[src/rtl/timing_sequencer.sv]
// Purpose: steps the 3-bit timing code (T0..T(MAX_CODE-1)) for the control-unit timing decoder and checks the decoder's one-hot feedback.
// Latency: one clock from a start/stall/sc_clr/halt_req edge to the updated timing_code; all outputs are registered.
// Backpressure: none; stall holds the current code in RUN, and requests are acted on every cycle without handshake.
module timing_sequencer #(
  parameter int MAX_CODE = 7,
  parameter int CNT_W    = 8,
  parameter int FB_CHECK = 1
) (
  input  logic             clk,
  input  logic             rst_n,
  input  logic             start,
  input  logic             stall,
  input  logic             sc_clr,
  input  logic             halt_req,
  input  logic [7:0]       timing_fb,
  output logic [2:0]       timing_code,
  output logic             running,
  output logic             halted,
  output logic             overflow,
  output logic             fb_err,
  output logic [CNT_W-1:0] instr_count
);

  typedef enum logic [1:0] {
    S_IDLE = 2'd0,
    S_RUN  = 2'd1,
    S_HALT = 2'd2
  } state_t;

  // Highest legal code; stepping beyond it ends the sequence in HALT.
  localparam logic [2:0] MAX_C = 3'(MAX_CODE);

  state_t           state;
  state_t           state_nxt;
  logic [2:0]       code_nxt;
  logic             ovf_nxt;
  logic             fb_err_nxt;
  logic [CNT_W-1:0] cnt_nxt;
  logic [7:0]       fb_expected;
  logic             fb_mismatch;

  // Decoder model: code 0 selects nothing, code k selects one-hot bit k-1.
  always_comb begin
    fb_expected = 8'h00;
    if (timing_code != 3'd0) begin
      fb_expected = 8'h01 << (timing_code - 3'd1);
    end
    fb_mismatch = (FB_CHECK != 0) && (timing_fb != fb_expected);
  end

  // Next-state and next-output logic; in RUN the priority is halt > clear > stall > step.
  always_comb begin
    state_nxt  = state;
    code_nxt   = timing_code;
    ovf_nxt    = overflow;
    fb_err_nxt = fb_err | fb_mismatch;
    cnt_nxt    = instr_count;
    unique case (state)
      S_IDLE: begin
        code_nxt = 3'd0;
        if (start) begin
          state_nxt = S_RUN;
          code_nxt  = 3'd1;
        end
      end
      S_RUN: begin
        if (halt_req) begin
          state_nxt = S_HALT;
          code_nxt  = 3'd0;
        end else if (sc_clr) begin
          code_nxt = 3'd1;
          cnt_nxt  = instr_count + CNT_W'(1);
        end else if (stall) begin
          code_nxt = timing_code;
        end else if (timing_code < MAX_C) begin
          code_nxt = timing_code + 3'd1;
        end else begin
          ovf_nxt   = 1'b1;
          state_nxt = S_HALT;
          code_nxt  = 3'd0;
        end
      end
      S_HALT: begin
        code_nxt = 3'd0;
        // Restart clears the sticky error flags; a mismatch seen this cycle is discarded too.
        if (start) begin
          state_nxt  = S_RUN;
          code_nxt   = 3'd1;
          ovf_nxt    = 1'b0;
          fb_err_nxt = 1'b0;
        end
      end
      default: begin
        state_nxt = S_IDLE;
        code_nxt  = 3'd0;
      end
    endcase
  end

  // State and registered outputs; running/halted are decoded from the next state so they track state exactly.
  always_ff @(posedge clk or negedge rst_n) begin
    if (!rst_n) begin
      state       <= S_IDLE;
      timing_code <= 3'd0;
      running     <= 1'b0;
      halted      <= 1'b0;
      overflow    <= 1'b0;
      fb_err      <= 1'b0;
      instr_count <= '0;
    end else begin
      state       <= state_nxt;
      timing_code <= code_nxt;
      running     <= (state_nxt == S_RUN);
      halted      <= (state_nxt == S_HALT);
      overflow    <= ovf_nxt;
      fb_err      <= fb_err_nxt;
      instr_count <= cnt_nxt;
    end
  end

endmodule

[config.mk]
export PLATFORM = ihp-sg13g2
export DESIGN_NAME = timing_sequencer
export DESIGN_NICKNAME = d
export VERILOG_FILES = /design/src/rtl/timing_sequencer.sv
export SDC_FILE = /design/constraint.sdc
export NUM_CORES = 1
export LEC_CHECK = 0
export BUFFER_PORTS_ARGS = -buffer_cell sg13g2_buf_2
export CORE_AREA = 18 18 81 84
export CTS_BUF_LIST = sg13g2_buf_2 sg13g2_buf_4 sg13g2_buf_8
export DETAILED_ROUTE_END_ITERATION = 8
export DIE_AREA = 0 0 99 102
export SLEW_MARGIN = 20
export SYNTH_ARGS = -nofsm -noshare
export SYNTH_HDL_FRONTEND = slang
export SYNTH_SLANG_ARGS = --single-unit
export TNS_END_PERCENT = 50
[constraint.sdc]
create_clock -name clk -period 1.3 [get_ports clk]
set_clock_uncertainty 0.05 [all_clocks]
set_input_delay 0.195 -clock clk [delete_from_list [all_inputs] [get_ports clk]]
set_output_delay 0.195 -clock clk [all_outputs]
set_load 0.01 [all_outputs]
==> results.ini <==
[outcome]
status = finished clean

[routing]
drc = 0
firstDrtPassIters = 4
drt_iter0_drc = 64
vias_per_cell = 5.76
routed_wl_microns = 2760
ant_nets = 0
wl_per_cell_microns = 23.2
route.vias.total = 686

[worst_setup_path]
r2r-start = halted
critical-path-top-delay-family = simple AND/OR/NAND/NOR gates
crit_chain = nand2b_2 -> nor3_2 -> and4_1 -> nand3_1 -> xnor2_1
crit_type = reg2reg
worst_ep_arrival_time_ns = 1.17
worstSetupPathDepth = 5
regToRegEndpoint = instr_count[7]
crit_required_ns = 1.32
crit_buf_inv = 0
crit_end = instr_count[7]
slowest_delay_ns = 0.24
reg2reg_slack_ns = 0.15
startpoint = halted
ff2ff_path_depth = 5
start_kind = register
crit_slowest_cell = and4_1
crit_fanout = 5
end_kind = register

[clocking]
cts_hold_buf = 0
clock_latency_ns = 0.18
cts_root_buf = buf_2
cts_resized = 0
cts.clk_slew.worst_paths_ns = 0.05
numCtsBuffers = 5
cts_buffer_depth = 2
cts_tree = done
h-tree-depth = 2
post-cts-setup-buffers = 0
numClockSinks = 15

[power_and_ir_drop]
leakage_nw = 145
intPower_mw = 0.910
p_sw_share_pct = 22.0
power_frac_comb_pct = 17.6
p_total_mw = 1.17
ir_drop_uv = 5030
p_clk_share_pct = 15.5
power.density_nw_per_um2 = 673
power_switching_mw = 0.256
p_seq_share_pct = 66.9

[die]
num_rows = 17
fp.dieW_microns = 99
n_tap_cell = 0
ios = 29
initial_utilization_pct = 35.5
dieArea_sq_um = 10100
die-height_microns = 102
coreArea_sq_um = 4010

[sta]
period_needed_ns = 1.15
finalSetupTns_ns = 0
timing.slew.headroom_pct = 89.9
hold_violations = 0
setup_violations = 0
rsz0062_at_grt = false
drv_fanout = 0
min_period_over_period_pct = 88.6
worstMarginPinSlew_ns = 0.253
drv_slew = 0
clock.fmax_mhz = 868

[yosys]
synthCells = 84
synthTopCellsByArea = dfrbpq_1, xnor2_1, o21ai_1
yosysUniqueCellTypes = 23
synth_warnings = 1
yosys.area.top_type_share_pct = 51.6
ys.flop_type = dfrbpq_1
syn_nets = 98
syn_avg_cell_area_sq_um = 17.0
synth_area_leader_cell = dfrbpq_1
synth_seq_cells = 15
seq_area_frac_synth_pct = 51.6
syn_area_sq_um = 1420

[finish]
antennaDiodeCount = 0
seq_area_sq_um = 735
multi_input_area_sq_um = 664
area.growth.synth_to_final_pct = 21.8
nets = 134
fillers = 271
drive_gt1_share_pct = 29.4

[grt]
grt-ovfl-total = 0
antenna_found_initial = 0
grt_max_degree = 9
grt_first_pass_wirelength_microns = 4490
grt_use_total_pct = 4.19
grt_pass1_vias = 765

[placement]
place_congestion = 0.498
hpwl_microns = 2230
numPortBuffers = 28

[flow_run]
drv_cap = 0

[min_path]
hold_depth = 2
hp-class = in2reg

-- stage by stage --
| stage | instances | worst slack, ns | utilization, % | hold slack [ns] | cell area (sq um) |
|---|---|---|---|---|---|
| 3_5_place_dp | 113 | 0.153 | 42.0 | 0.227 | 1680 |
| 3_3_place_gp | 113 | 0.184 | 42.0 | 0.229 | 1680 |
| 6_report | 119 | 0.148 | 43.3 | 0.134 | 1730 |
| 2_1_floorplan | 84 | 0.240 | - | 0.204 | 1420 |
| 5_1_grt | 119 | 0.0759 | 43.3 | 0.116 | 1730 |
| 4_1_cts | 119 | 0.151 | 43.3 | 0.127 | 1730 |
-- metal layers --
layer / routed length (microns) / vias up / global-route usage, %
Metal5: 0 / - / 0
Metal4: 55 / 0 / 0.329
Metal3: 1300 / 6 / 6.91
Metal2: 1400 / 310 / 9.83
Metal1: - / 370 / -
-- Yosys cell counts, types with 2 or more instances --
cell type / instances
dfrbpq_1: 15
nand2_1: 8
nor2_1: 8
o21ai_1: 8
xnor2_1: 8
nand3_1: 5
nor2b_1: 5
a21oi_1: 3
a22oi_1: 3
inv_1: 3
nor3_1: 3
and4_1: 2
nand2b_1: 2
xor2_1: 2
-- power by group through the flow --
stage | sequential [mW] | combinational [mW] | clock [mW]
final | 0.781 | 0.206 | 0.180
after floorplan | 0.796 | 0.0917 | 0
after global routing | 0.791 | 0.228 | 0.209
after global placement | 0.790 | 0.204 | 0
after CTS | 0.782 | 0.209 | 0.186
after detailed placement | 0.790 | 0.208 | 0
-- cell type report --
class | instances | area share [%]
clock buffers | 5 | 2.62
clock inverters | 1 | 0.314
inverters | 3 | 0.941
multi-input cells | 65 | 38.3
flip-flops and latches | 15 | 42.4
repair buffers | 30 | 15.5
-- cells by family (layout without fill, tap and decap cells) --
logic type / after synthesis / after routing / synth area share [%]
and+or+nand+nor: 39 / 39 / 25.0
muxes: 1 / 1 / 1.27
buffers and inverters: 4 / 39 / 1.78
DFF: 15 / 15 / 51.6
xor gates and xnor gates: 10 / 10 / 10.2
AOI/OAI and AO/OA: 15 / 15 / 10.2
-- sequential cells by signal, indices dropped and copies added (netlist names) --
signal       count
instr_count      8
overflow         1
halted           1
running          1
fb_err           1
timing_code      3
-- worst min path at each step --
stage                              start             end
final                             sc_clr  timing_code[2]
after global routing              sc_clr  timing_code[1]
after CTS                         sc_clr  timing_code[2]
after detailed placement        overflow        overflow
after global placement    instr_count[7]  instr_count[7]
after floorplan                   sc_clr  timing_code[1]
-- cells in the final DEF, fill, tap and decap left out, drive strengths merged, types with 2 or more instances in the layout --
cell type,synthesis,final
nor3,4,4
inv,3,4
a22oi,3,3
xor2,2,2
and4,2,2
nor2,8,8
o21ai,8,8
buf,1,35
nand2b,3,3
nand2,8,8
nand3,5,5
a21oi,3,3
xnor2,8,8
dfrbpq,15,15
nor2b,5,5
No activity file was read; power rests on OpenSTA's default activity.
